===== config.mk =====
export PLATFORM = ihp-sg13g2
export DESIGN_NAME = ctrl_pipeline
export DESIGN_NICKNAME = d
export VERILOG_FILES = /design/src/rtl/ctrl_pipeline.sv
export SDC_FILE = /design/constraint.sdc
export NUM_CORES = 1
export LEC_CHECK = 0
export CAP_MARGIN = 20
export CORE_MARGIN = 25
export CORE_UTILIZATION = 25
export CTS_CLUSTER_DIAMETER = 30
export DETAILED_ROUTE_END_ITERATION = 12
export DONT_BUFFER_PORTS = 1
export PLACE_DENSITY_LB_ADDON = 0.2
export SLEW_MARGIN = 20
export SYNTH_ARGS = -nofsm -noshare
export SYNTH_HDL_FRONTEND = slang
export SYNTH_SLANG_ARGS = --single-unit

===== constraint.sdc =====
create_clock -name clk -period 1.2 [get_ports clk]
set_input_delay 0.06 -clock clk [delete_from_list [all_inputs] [get_ports clk]]
set_output_delay 0.06 -clock clk [all_outputs]
set_load 0.02 [all_outputs]

===== src/rtl/ctrl_pipeline.sv =====
// Control-path pipeline for a 5-stage in-order core: carries decoded controls
// from ID through EX/MEM/WB and resolves load-use stalls, flushes and forwarding.
module ctrl_pipeline #(
  parameter int REG_ADDR_W = 5
) (
  input  logic                  clk,
  input  logic                  i_rst,
  input  logic                  i_valid,
  input  logic                  i_jump,
  input  logic                  i_branch,
  input  logic                  i_regDst,
  input  logic                  i_mem2Reg,
  input  logic                  i_regWrite,
  input  logic                  i_memRead,
  input  logic                  i_memWrite,
  input  logic                  i_immediate,
  input  logic [1:0]            i_aluSrc,
  input  logic [1:0]            i_aluOp,
  input  logic [REG_ADDR_W-1:0] i_rs,
  input  logic [REG_ADDR_W-1:0] i_rt,
  input  logic [REG_ADDR_W-1:0] i_rd,
  input  logic                  i_branch_taken,
  output logic                  o_stall,
  output logic                  o_flush,
  output logic                  o_ex_valid,
  output logic                  o_ex_branch,
  output logic                  o_ex_immediate,
  output logic [1:0]            o_ex_aluSrc,
  output logic [1:0]            o_ex_aluOp,
  output logic                  o_mem_memRead,
  output logic                  o_mem_memWrite,
  output logic                  o_wb_regWrite,
  output logic                  o_wb_mem2Reg,
  output logic [REG_ADDR_W-1:0] o_wb_dst,
  output logic [1:0]            o_fwd_a,
  output logic [1:0]            o_fwd_b
);

  typedef enum logic [1:0] {
    FWD_RF  = 2'b00,
    FWD_WB  = 2'b01,
    FWD_MEM = 2'b10
  } fwd_sel_t;

  typedef struct packed {
    logic                  valid;
    logic                  branch;
    logic                  immediate;
    logic [1:0]            alu_src;
    logic [1:0]            alu_op;
    logic                  mem_read;
    logic                  mem_write;
    logic                  reg_write;
    logic                  mem2reg;
    logic [REG_ADDR_W-1:0] dst;
  } stage_t;

  stage_t                id_ex_q, ex_mem_q, mem_wb_q;
  stage_t                id_ex_d;
  logic [REG_ADDR_W-1:0] id_ex_rs_q, id_ex_rt_q;
  logic [REG_ADDR_W-1:0] id_ex_rs_d, id_ex_rt_d;

  logic [REG_ADDR_W-1:0] sel_dst;
  logic                  branch_taken;
  logic                  rt_used;
  logic                  load_use;
  logic                  stall;
  logic                  jump_flush;
  fwd_sel_t              fwd_a, fwd_b;

  // Hazard detection against the instruction currently sitting in ID
  always_comb begin
    sel_dst      = i_regDst ? i_rd : i_rt;
    branch_taken = id_ex_q.valid & id_ex_q.branch & i_branch_taken;
    rt_used      = (i_aluSrc == 2'b00) | i_memWrite | i_branch;
    load_use     = i_valid & id_ex_q.valid & id_ex_q.mem_read
                 & (id_ex_q.dst != '0)
                 & ((id_ex_q.dst == i_rs) | ((id_ex_q.dst == i_rt) & rt_used));
    stall        = load_use & ~branch_taken;
    // A stalled jump stays in ID, so its fetch shadow is not killed yet
    jump_flush   = i_valid & i_jump & ~branch_taken & ~stall;
    o_stall      = stall & ~i_rst;
    o_flush      = (branch_taken | jump_flush) & ~i_rst;
  end

  always_comb begin
    id_ex_d    = '0;
    id_ex_rs_d = '0;
    id_ex_rt_d = '0;
    if (i_valid & ~branch_taken & ~stall) begin
      id_ex_d.valid     = 1'b1;
      id_ex_d.branch    = i_branch;
      id_ex_d.immediate = i_immediate;
      id_ex_d.alu_src   = i_aluSrc;
      id_ex_d.alu_op    = i_aluOp;
      id_ex_d.mem_read  = i_memRead & ~i_jump;
      id_ex_d.mem_write = i_memWrite & ~i_jump;
      id_ex_d.reg_write = i_regWrite & ~i_jump & (sel_dst != '0);
      id_ex_d.mem2reg   = i_mem2Reg;
      id_ex_d.dst       = sel_dst;
      id_ex_rs_d        = i_rs;
      id_ex_rt_d        = i_rt;
    end
  end

  always_ff @(posedge clk or posedge i_rst) begin
    if (i_rst) begin
      id_ex_q    <= '0;
      ex_mem_q   <= '0;
      mem_wb_q   <= '0;
      id_ex_rs_q <= '0;
      id_ex_rt_q <= '0;
    end else begin
      id_ex_q    <= id_ex_d;
      id_ex_rs_q <= id_ex_rs_d;
      id_ex_rt_q <= id_ex_rt_d;
      ex_mem_q   <= id_ex_q;
      mem_wb_q   <= ex_mem_q;
    end
  end

  // MEM has priority: it holds the younger, more recent producer
  always_comb begin
    fwd_a = FWD_RF;
    fwd_b = FWD_RF;
    if (ex_mem_q.valid & ex_mem_q.reg_write & (ex_mem_q.dst == id_ex_rs_q))
      fwd_a = FWD_MEM;
    else if (mem_wb_q.valid & mem_wb_q.reg_write & (mem_wb_q.dst == id_ex_rs_q))
      fwd_a = FWD_WB;
    if (ex_mem_q.valid & ex_mem_q.reg_write & (ex_mem_q.dst == id_ex_rt_q))
      fwd_b = FWD_MEM;
    else if (mem_wb_q.valid & mem_wb_q.reg_write & (mem_wb_q.dst == id_ex_rt_q))
      fwd_b = FWD_WB;
  end

  assign o_fwd_a        = fwd_a;
  assign o_fwd_b        = fwd_b;

  assign o_ex_valid     = id_ex_q.valid;
  assign o_ex_branch    = id_ex_q.branch;
  assign o_ex_immediate = id_ex_q.immediate;
  assign o_ex_aluSrc    = id_ex_q.alu_src;
  assign o_ex_aluOp     = id_ex_q.alu_op;
  assign o_mem_memRead  = ex_mem_q.mem_read;
  assign o_mem_memWrite = ex_mem_q.mem_write;
  assign o_wb_regWrite  = mem_wb_q.reg_write;
  assign o_wb_mem2Reg   = mem_wb_q.mem2reg;
  assign o_wb_dst       = mem_wb_q.dst;

endmodule


# [After elaboration in Yosys (flattened, before gate mapping)]
# Cells that the tools add are included.
# Widths: inputs -> output; s select.
[classes] muxes=8 bitwise_logic=33 eq_ne=6 reduce_logical=3
[op_table] cell="$eq 5x5->1" count=6
[op_table] cell="$and 1x1->1" count=25
[op_table] cell="$mux 16" count=1
[op_table] cell="$mux 5" count=3
[op_table] cell="$reduce_bool 5->1" count=2
[op_table] cell="$mux 2" count=2
[op_table] cell="$not 1->1" count=4
[op_table] cell="$or 1x1->1" count=4
[op_table] cell="$logic_not 2->1" count=1
[op_table] cell="$mux 1" count=2
[word_totals] inputBits=31 elab_cells=72 out_inout_bits=22 register_bits=44

# [Depth between registers and ports, before layout]
# Gate-level depths: netlist of run 1.
[logic_depth] ltp_word=11 ltp_mapped=7 ltp_nobuf=5

# [Least setup slack after synthesis of run 1]
# Ideal clock, no wire load.
[synth_path] kind="input -> output" startpoint="input port i_rst" endpoint="output port o_stall" path_slack_ns=0.157 path_stages=2 required_ns=1.140 path_buffers=0 arrival_ns=0.983 path_cell_list="inv_1 > and2_1"
[synth_via] elab_chain_cells=2
[synth_lines] element="from (decl)" line="7" source="input logic i_rst,"
[synth_lines] element="$not 1->1" line="82" source="o_stall = stall & ~i_rst;"
[synth_lines] element="$and 1x1->1" line="82"
[synth_lines] element="to (decl)" line="23" source="output logic o_stall,"
# Every way passes these cells.

# [Worst setup path after layout of run 1]
[layout_path] startpoint="register id_ex_q[4] (netlist name)" endpoint="output port o_flush"
[layout_via] elab_chain_cells=9 elab_cells_between_ends=12 classes_between="eq/ne: 2; bitwise: 9; reduce/logical: 1"
[layout_lines] element="from (decl)" line="58" source="stage_t id_ex_q, ex_mem_q, mem_wb_q;"
[layout_lines] element="from (signal assigned)" line="114" source="id_ex_q <= id_ex_d;"
[layout_lines] element="$eq 5x5->1" line="78" source="& ((id_ex_q.dst == i_rs) | ((id_ex_q.dst == i_rt) & rt_used));"
[layout_lines] element="$and 1x1->1" line="78"
[layout_lines] element="$or 1x1->1" line="78"
[layout_lines] element="$and 1x1->1 *" line="78"
[layout_lines] element="$and 1x1->1 *" line="79" source="stall = load_use & ~branch_taken;"
[layout_lines] element="$not 1->1 *" line="81" source="jump_flush = i_valid & i_jump & ~branch_taken & ~stall;"
[layout_lines] element="$and 1x1->1 *" line="81"
[layout_lines] element="$or 1x1->1 *" line="83" source="o_flush = (branch_taken | jump_flush) & ~i_rst;"
[layout_lines] element="$and 1x1->1 *" line="83"
[layout_lines] element="to (decl)" line="24" source="output logic o_flush,"
# Mark *: on every way between the ends. The rest lies on a longest branch, timed or not.

==> results.yml, run 1 <==
outcome:
  status: "complete, no violations"
run:
  maxCapViolCount: 0
power_and_ir_drop:
  p_leak_nw: 620.7
  powerDensity_nw_per_um2: 692.7
  finalPower_mw: 2.987
  ir_drop_mv: 4.869
synthesis:
  synthTopCellsByArea: "dfrbpq_1, xnor2_1, nor2_2"
  synth_seq_cells: 44
  yosys_warnings: 1
  yosysMostFrequentCell: "dfrbpq_1"
  ys.flop_type: "dfrbpq_1"
  synth_top_area_frac: 0.6046
  synth_compound_area_frac: 0.02644
  synthCells: 178
  synth_common_cells: "dfrbpq_1, inv_1, nor2_2"
  synth_top_area_cell: "dfrbpq_1"
  yosys.area_share.simple: 0.1603
  synth_mux_area_frac: 0
  synth_comb_area_leader: "simple AND/OR/NAND/NOR gates"
  synthDistinctLibCells: 23
  synth_area_um2: 3565
  synth_xor_xnor_area_share: 0.1221
  avgSynthCellArea_um2: 20.03
  synthesis.nets: 209
  seq_area_frac_synth: 0.6046
setup_path:
  crit_path_end_kind: "primary output"
  cp.arrival_ns: 1.10
  crit_required_ns: 1.14
  reg2reg_slack_ns: 0.05
  reg2reg_depth: 7
  cp-endpoint: "o_flush"
  r2r_start: "id_ex_q[4]"
  cp_max_fo: 4
  startpoint_type: "flip-flop"
  path_class: "flip-flop to primary output"
  crit_start: "id_ex_q[4]"
  rr_endpoint: "id_ex_rt_q[2]"
route:
  wl_per_cell_um: 31.34
  dr.pass1.iters: 4
  metal2Wirelength_um: 3999
  dr.max_layer_used: "Metal4"
  wl_um: 7082
  wl_metal4_um: 10
  wl_metal3_um: 3072
  vias_per_cell: 5.398
  drt_iter0_markers: 21
  vias: 1220
  postRouteAntennaNets: 0
  drc: 0
cells_and_area:
  fillerInstances: 922
  drive_gt1_frac: 0.2566
  multi_input_area_um2: 1154
  num_antenna_cells: 0
  seq_area_um2: 2172
  nets: 255
  post-route-util: 0.3104
  syn2layout_area_growth_pct: 20.97
clock_network:
  numCtsBuffers: 9
  clk_path_buf_depth: 2
  cts.sinks: 44
  h-tree-depth: 3
  clk-insertion-delay-late_ns: 0.23
  path_clk_slew_ns: 0.05
  cts_tree: "built"
  clock-root-buffer: "buf_4"
die:
  die_y_um: 169.4
  rows: 31
  ioPinCount: 53
  die_w_um: 169.4
  tapCellCount: 0
  initial_core_util: 0.2566
  die-area_um2: 28700
  core-area_um2: 13890
placement:
  post-dp-hpwl_um: 5395
  preCtsSetupSlack_ns: 0.05086
  gp_congestion: 0.5117
  port_buffers: 0
hold_path:
  hp-class: "input port to async pin"
timing:
  worst_pin_slew_ns: 0.2264
  fin_tns_setup_ns: 0
  fin_ws_ns: 0.04452
  skew_ns: 0.004450
  rsz0062_at_grt: "yes"
  slew_viol_final: 0
  fin_crit_ns: 1.155
  hold_viol_final: 0
  drv_fanout: 0
  setup_viol: 0
  max_freq_ghz: 0.8654
  slew-limit-headroom: 0.9097
  fin_crit_sh: 0.9629
  fin_worst_hold_slack_ns: 0.05479
grt:
  grt_overflow_total: 0
  grtUsageTotal: 0.03454
  grt_pass1_wl_um: 10380
  grt_start_max_net_pins: 9
  antenna_found_initial: 0
  grt_pass1_vias: 1387
per-stage QoR:
step | cell area, um2 | cells
floorplan | 3565 | 178
global placement | 3567 | 183
detailed placement | 3567 | 183
CTS | 4193 | 224
global route | 4313 | 226
finish | 4313 | 226
state kept, by name, indices dropped and copies added, names as in the netlist:
name and count:
o_wb_dst 5, o_ex_aluOp 2, o_ex_valid 1, o_ex_aluSrc 2, o_wb_mem2Reg 1, o_mem_memRead 1, o_wb_regWrite 1, o_ex_immediate 1
ex_mem_q 8, o_ex_branch 1, id_ex_rs_q 5, id_ex_rt_q 5, id_ex_q 9, mem_wb_q 1, o_mem_memWrite 1
how the worst min path moves through the flow:
stage          startpoint       endpoint
6_report            i_rst  o_mem_memRead
5_1_grt             i_rst  o_mem_memRead
4_1_cts             i_rst  o_mem_memRead
3_5_place_dp       i_jump     id_ex_q[8]
3_3_place_gp       i_jump     id_ex_q[8]
2_1_floorplan      i_jump     id_ex_q[6]
logic make-up after synthesis:
| kind of cell | count (synthesis) |
|---|---|
| simple gates | 59 |
| flops | 44 |
| buf+inv | 35 |
| xor+xnor | 30 |
| compound gates | 10 |
cell type report:
type	count	share of cell area
Timing Repair Buffer	48	0.1653
Inverter	22	0.02819
Multi-Input combinational cell	99	0.2676
Sequential cell	44	0.5036
Clock buffer	9	0.03029
Clock inverter	4	0.005048
what timing repair did:
action                                 CTS  global route
hold buffers                            28             0
endpoints found under the hold margin   25             0
pin swaps                                2             8
setup buffers                            0             2
resized for setup                        6            17
setup endpoints to repair                2            28
cell usage in the layout, fill, tap and decap left out, drive strengths merged:
master / count
nand2: 4
a22oi: 2
inv: 26
and2: 2
nor2: 30
nand2b: 1
or2: 1
xor2: 14
nor4: 6
a21oi: 7
dfrbpq: 44
nor2b: 1
buf: 29
xnor2: 16
nand4: 4
dlygate4sd3: 28
nor3: 8
nand3: 2
o21ai: 1
critical path, stage by stage, from the launching register on:
cell      delay, ns
dfrbpq_2       0.21
xor2_1         0.11
nor4_2         0.14
a22oi_1        0.13
nor3_2         0.11
nor3_1         0.07
buf_2          0.10
where the power goes:
part / internal (mW) / switching [mW]
sequential: 2.07 / 0.0570
combinational: 0.148 / 0.110
clock: 0.285 / 0.317
total: 2.50 / 0.483
layer usage:
layer   vias up  track usage
Metal1      685            -
Metal2      531      0.08659
Metal3        4      0.05507
Metal4        0            0
Metal5        -            0
Power figures use the tool's default switching activity.
==> run 2, diff against run 1 <==
CORE_MARGIN = unset   (was 25)
==> run 2 against run 1 <==
Global-route usage increased by 0.30 points. Largest cell class unchanged. Cell area decreased by 1.8%. Sequential cell count unchanged. Routed wire length decreased by 10%. Die area decreased by 17%. First-iteration DRC count increased by 76%. Clock-buffer cell count unchanged. Sequential power about the same. Utilization decreased by 0.67 points. Combinational power decreased by 8.1%. Clock power about the same. Worst hold slack improved by 0.035 ns.
==> results.yml, run 2 (synthesis results as in run 1) <==
outcome:
  status: "complete, no violations"
setup_path:
  crit_path_max_incr_delay_ns: 0.21
  crit_buf_inv: 1
  rr_endpoint: "id_ex_q[2]"
  path_depth: 6
  path_class: "flip-flop to primary output"
  critPathSlowestCell: "dfrbpq_2"
  crit_required_ns: 1.14
  path_cells: "xor2_1, nor4_2, a22oi_1, nor3_2, nor3_1, buf_2"
  crit_start: "id_ex_q[4]"
  reg2reg_slack_ns: 0.07
  cp-endpoint: "o_flush"
  cp_max_fo: 4
  r2r_start: "id_ex_q[4]"
  reg2reg_depth: 7
  crit_family: "simple AND/OR/NAND/NOR gates"
  startpoint_type: "flip-flop"
  cp.arrival_ns: 1.08
  crit_path_end_kind: "primary output"
cells_and_area:
  post-route-util: 0.3037
  largest_register_ffs: 9
  layout_commonest_cell: "dfrbpq_1"
  reg_top3: "id_ex_q: 9 flops, ex_mem_q: 8 flops"
  num_antenna_cells: 0
  regMostFlops: "id_ex_q"
  final_cell_count_no_fill: 227
  syn2layout_area_growth_pct: 18.83
  final_cell_mix: "dfrbpq_1, dlygate4sd3_1, inv_1"
  drive_gt1_frac: 0.2291
  nets: 256
die:
  die_y_um: 154.4
  rows: 31
  ioPinCount: 53
  tapCellCount: 0
  die-area_um2: 23850
  initial_core_util: 0.2556
  core-area_um2: 13950
  die_w_um: 154.4
timing:
  fin_crit_ns: 1.144
  slew-limit-headroom: 0.9136
  hold_viol_final: 0
  fin_crit_sh: 0.9530
  rsz0062_at_grt: "yes"
  slew_viol_final: 0
  worst_pin_slew_ns: 0.2167
  skew_ns: 0.004502
  setup_viol: 0
  max_freq_ghz: 0.8744
  drv_fanout: 0
  fin_ws_ns: 0.05642
power_and_ir_drop:
  internal_power_mw: 2.491
  finalPower_mw: 2.968
  switching_power_mw: 0.4768
  p_leak_nw: 625.0
  pwr-share-comb: 0.080
  pwr-share-clk: 0.204
  powerDensity_nw_per_um2: 700.7
  seq_power_share: 0.716
  ir_drop_mv: 6.036
  sw_frac_of_total: 0.1606
placement:
  dp.cells: 181
  gp_congestion: 0.5177
  post-dp-hpwl_um: 4922
  port_buffers: 0
  preCtsSetupSlack_ns: -0.003332
grt:
  antenna_found_initial: 0
  grt_start_max_net_pins: 10
  grt_pass1_wl_um: 9511
  grt_overflow_total: 0
  grt_pass1_vias: 1323
  grtUsageTotal: 0.03752
route:
  wl_um: 6339
  dr.pass1.iters: 4
  postRouteAntennaNets: 0
  vias_per_cell: 5.401
  drt_iter0_markers: 37
  vias: 1226
  drc: 0
  wl_per_cell_um: 27.93
clock_network:
  clk_path_buf_depth: 2
  clock-root-buffer: "buf_4"
  cts_tree: "built"
  cts.sinks: 44
  numCtsBuffers: 9
  h-tree-depth: 3
  path_clk_slew_ns: 0.04
  clk-insertion-delay-late_ns: 0.22
hold_path:
  hp-class: "input port to flip-flop"
run:
  maxCapViolCount: 0
[run 2: cell types whose count changed in the layout (fill, tap and decap cells not counted), sizes merged]
cell  before  now
buf       29   30
[run 2: power groups by stage]
stage / Clock [mW] / Combinational [mW] / Sequential, mW
floorplan: 0 / 0.168 / 2.12
global placement: 0 / 0.169 / 2.15
detailed placement: 0 / 0.168 / 2.15
CTS: 0.626 / 0.232 / 2.13
global route: 0.685 / 0.264 / 2.13
finish: 0.605 / 0.237 / 2.13
[run 2: how the worst min path moves through the flow]
stage	start	end	slack (ns)	depth (start not counted)
floorplan	i_jump	id_ex_q[6]	0.12	1
global placement	i_jump	id_ex_q[8]	0.12	1
detailed placement	i_jump	id_ex_q[7]	0.12	1
CTS	i_regDst	id_ex_q[6]	0.09	4
global route	i_rst	id_ex_q[3]	0.11	1
finish	i_regDst	id_ex_q[6]	0.09	4
[run 2: timing repair]
action | 4_1_cts | 5_1_grt
gates resized for setup | 7 | 8
setup buffers | 0 | 5
endpoints found under the setup margin | 7 | 28
hold endpoints to repair | 25 | 0
hold buffers | 28 | 0
pin swaps | 1 | 11
[run 2: routing by layer]
metal / GRT usage / wire [um] / share of wire
Metal2: 0.08920 / 3454 / 0.54
Metal3: 0.06364 / 2872 / 0.45
Metal4: 0 / 11 / 0.0017
Metal5: 0 / 0 / 0
[run 2: worst reg2reg max path: stages (launching register included)]
cell and delay (ns):
dfrbpq_2 0.21, xor2_1 0.11, nor4_2 0.14, a22oi_1 0.12
o21ai_1 0.16, buf_2 0.15, buf_8 0.10, nor2_1 0.04
[run 2: layout make-up]
cell class                      instances  area [um2]
Timing Repair Buffer                   49       658.6
Multi-Input combinational cell         99        1139
Sequential cell                        44        2165
Inverter                               22       121.6
Clock buffer                            9       130.6
Clock inverter                          4       21.77
Fill cell                             941        9712
[run 2: per-stage QoR]
| stage | hold WS [ns] | area (um2) | TNS (ns) |
|---|---|---|---|
| after CTS | 0.09008 | 4164 | -0.007751 |
| after detailed placement | 0.1230 | 3536 | -0.003332 |
| final | 0.08992 | 4237 | 0 |
| after global placement | 0.1217 | 3536 | 0 |
| after floorplan | 0.1180 | 3565 | 0 |
| after global routing | 0.1112 | 4237 | -0.4183 |
==> run 3, diff against run 2 <==
--- a/config.mk
+++ b/config.mk
@@ -6,4 +6,5 @@
 export NUM_CORES = 1
 export LEC_CHECK = 0
+export ABC_AREA = 1
 export CAP_MARGIN = 20
 export CORE_UTILIZATION = 25
==> constraint.sdc (replaced) <==
create_clock -name clk -period 1.2 [get_ports clk]
set_input_delay 0.06 -clock clk [delete_from_list [all_inputs] [get_ports clk]]
set_output_delay 0.06 -clock clk [all_outputs]
set_load 0.1 [all_outputs]
==> run 3 against run 2 <==
Clock skew is 0.0022 ns higher. Via count rose by 8.3%. Register-to-register slack improved by 0.04 ns. Synthesized cell count rose by 6.2%. Critical path type unchanged. Highest routed layer unchanged.
==> results.yml, run 3 <==
die:
  ioPinCount: 53
  die-area_um2: 23830
  core-area_um2: 13950
  tapCellCount: 0
  die_w_um: 154.4
  rows: 31
  initial_core_util: 0.2553
  die_y_um: 154.4
power_and_ir_drop:
  ir_drop_mv: 4.639
  powerDensity_nw_per_um2: 706.4
  p_leak_nw: 619.3
  finalPower_mw: 3.102
grt:
  grt_start_max_net_pins: 10
  grtUsageTotal: 0.04178
  antenna_found_initial: 0
  grt_pass1_vias: 1537
  grt_pass1_wl_um: 10740
  grt_overflow_total: 0
route:
  wl_um: 6855
  dr.pass1.iters: 7
  drt_iter0_markers: 52
  vias_per_cell: 5.443
  postRouteAntennaNets: 0
  vias: 1328
  drc: 0
  wl_per_cell_um: 28.09
timing:
  fin_worst_hold_slack_ns: 0.01573
  max_freq_ghz: 0.8458
  slew-limit-headroom: 0.8254
  hold_viol_final: 0
  worst_pin_slew_ns: 0.4379
  slew_viol_final: 0
  skew_ns: 0.006708
  rsz0062_at_grt: "yes"
  drv_fanout: 0
  fin_crit_ns: 1.182
  setup_viol: 0
  fin_crit_sh: 0.9852
clock_network:
  numCtsBuffers: 9
  clock-root-buffer: "buf_4"
  clk_path_buf_depth: 2
  clk-insertion-delay-late_ns: 0.23
  cts_tree: "built"
  path_clk_slew_ns: 0.05
  cts.sinks: 44
  h-tree-depth: 3
cells_and_area:
  final_cell_count_no_fill: 244
  layout_commonest_cell: "dfrbpq_1"
  syn2layout_area_growth_pct: 23.28
  num_antenna_cells: 0
  final_cell_mix: "dfrbpq_1, dlygate4sd3_1, buf_1"
  regMostFlops: "id_ex_q"
  largest_register_ffs: 9
  nets: 270
  drive_gt1_frac: 0.2869
  reg_top3: "id_ex_q: 9 flops, ex_mem_q: 8 flops"
synthesis:
  yosys_warnings: 1
  synth_seq_cells: 44
  synth_top_area_cell: "dfrbpq_1"
  ys.flop_type: "dfrbpq_1"
  synthCells: 189
  seq_area_frac_synth: 0.6052
  yosysMostFrequentCell: "dfrbpq_1"
  synthesis.nets: 220
  synth_top_area_frac: 0.6052
  synthTopCellsByArea: "dfrbpq_1, xor2_1, nand2_1"
  synth_area_um2: 3562
  avgSynthCellArea_um2: 18.84
  synthDistinctLibCells: 24
  synth_common_cells: "dfrbpq_1, nand2_1, inv_1"
hold_path:
  hp-class: "input port to flip-flop"
setup_path:
  startpoint_type: "flip-flop"
  crit_path_end_kind: "primary output"
  cp_max_fo: 4
  crit_required_ns: 1.14
  path_class: "flip-flop to primary output"
  cp.arrival_ns: 1.12
placement:
  port_buffers: 0
  post-dp-hpwl_um: 5317
  gp_congestion: 0.4945
  dp.cells: 202
outcome:
  status: "complete, no violations"
run:
  maxCapViolCount: 0
[run 3: changes by cell type after synthesis, sizes merged, moves of 4 or more]
cell / delta
a21oi: -4
nor2: -10
nor2b: +14
o21ai: +4
nand2: +21
xnor2: -8
[run 3: stage by stage]
stage           TNS, ns  setup slack (ns)  instance area, um2  utilization
2_1_floorplan   -0.2657           -0.2657                3616            -
3_3_place_gp          0           0.09117                3758       0.2694
3_5_place_dp          0           0.07478                3758       0.2694
4_1_cts        -0.01671          -0.01671                4333       0.3106
5_1_grt         -0.2629          -0.07863                4391       0.3148
6_report              0           0.01773                4391       0.3148
[run 3: where the power goes]
part / internal, mW / total (mW) / switching [mW]
clock network: 0.313 / 0.639 / 0.325
logic: 0.136 / 0.311 / 0.175
registers: 2.07 / 2.15 / 0.0854
total: 2.52 / 3.10 / 0.585
[run 3: cells by family (layout without fill, tap and decap cells)]
family                 Yosys count  after routing  synth area share
AND/OR/NAND/NOR                 80             80            0.2099
flip-flops                      44             44            0.6052
buffers and inverters           33             88           0.06877
XOR/XNOR                        20             20           0.08151
AO/OA/AOI/OAI                   12             12           0.03462
[run 3: repair_timing]
item                                    in CTS  in global routing
hold buffers                                22                  0
endpoints found under the setup margin       4                  7
pin swaps                                    1                  8
gates resized for setup                      9                  5
hold endpoints to repair                    22                  0
setup buffers                                0                  4
[run 3: final timing paths]
path,from,to,slack (ns),cells after the start
min,i_regDst,id_ex_q[3],0.02,2
max,id_ex_q[3],o_flush,0.02,8
min reg2reg,ex_mem_q[5],o_wb_mem2Reg,0.20,0
max reg2reg,id_ex_q[1],id_ex_q[3],0.11,10
min in group asynchronous,i_rst,o_ex_branch,0.18,2
max in group asynchronous,i_rst,id_ex_q[4],0.83,3
[run 3: final cells by class]
type                    instances  area [um2]
fillers                       934        9558
flip-flops and latches         44        2168
multi-input cells             112        1239
repair buffers                 51       682.2
clock buffers                  12       152.4
inverters                      21       127.0
clock inverters                 4       21.77
[run 3: critical path, stage by stage (launching register included)]
cell,delay [ns]
dfrbpq_2,0.21
inv_1,0.04
nand2_1,0.07
nor4_2,0.12
nor3_1,0.07
nand2_2,0.06
nand3_1,0.10
a21oi_2,0.10
buf_8,0.12
[run 3: routing by layer]
layer / track usage / wire, um
Metal5: 0 / 0
Metal4: 0 / 38
Metal3: 0.06496 / 3046
Metal2: 0.1070 / 3770
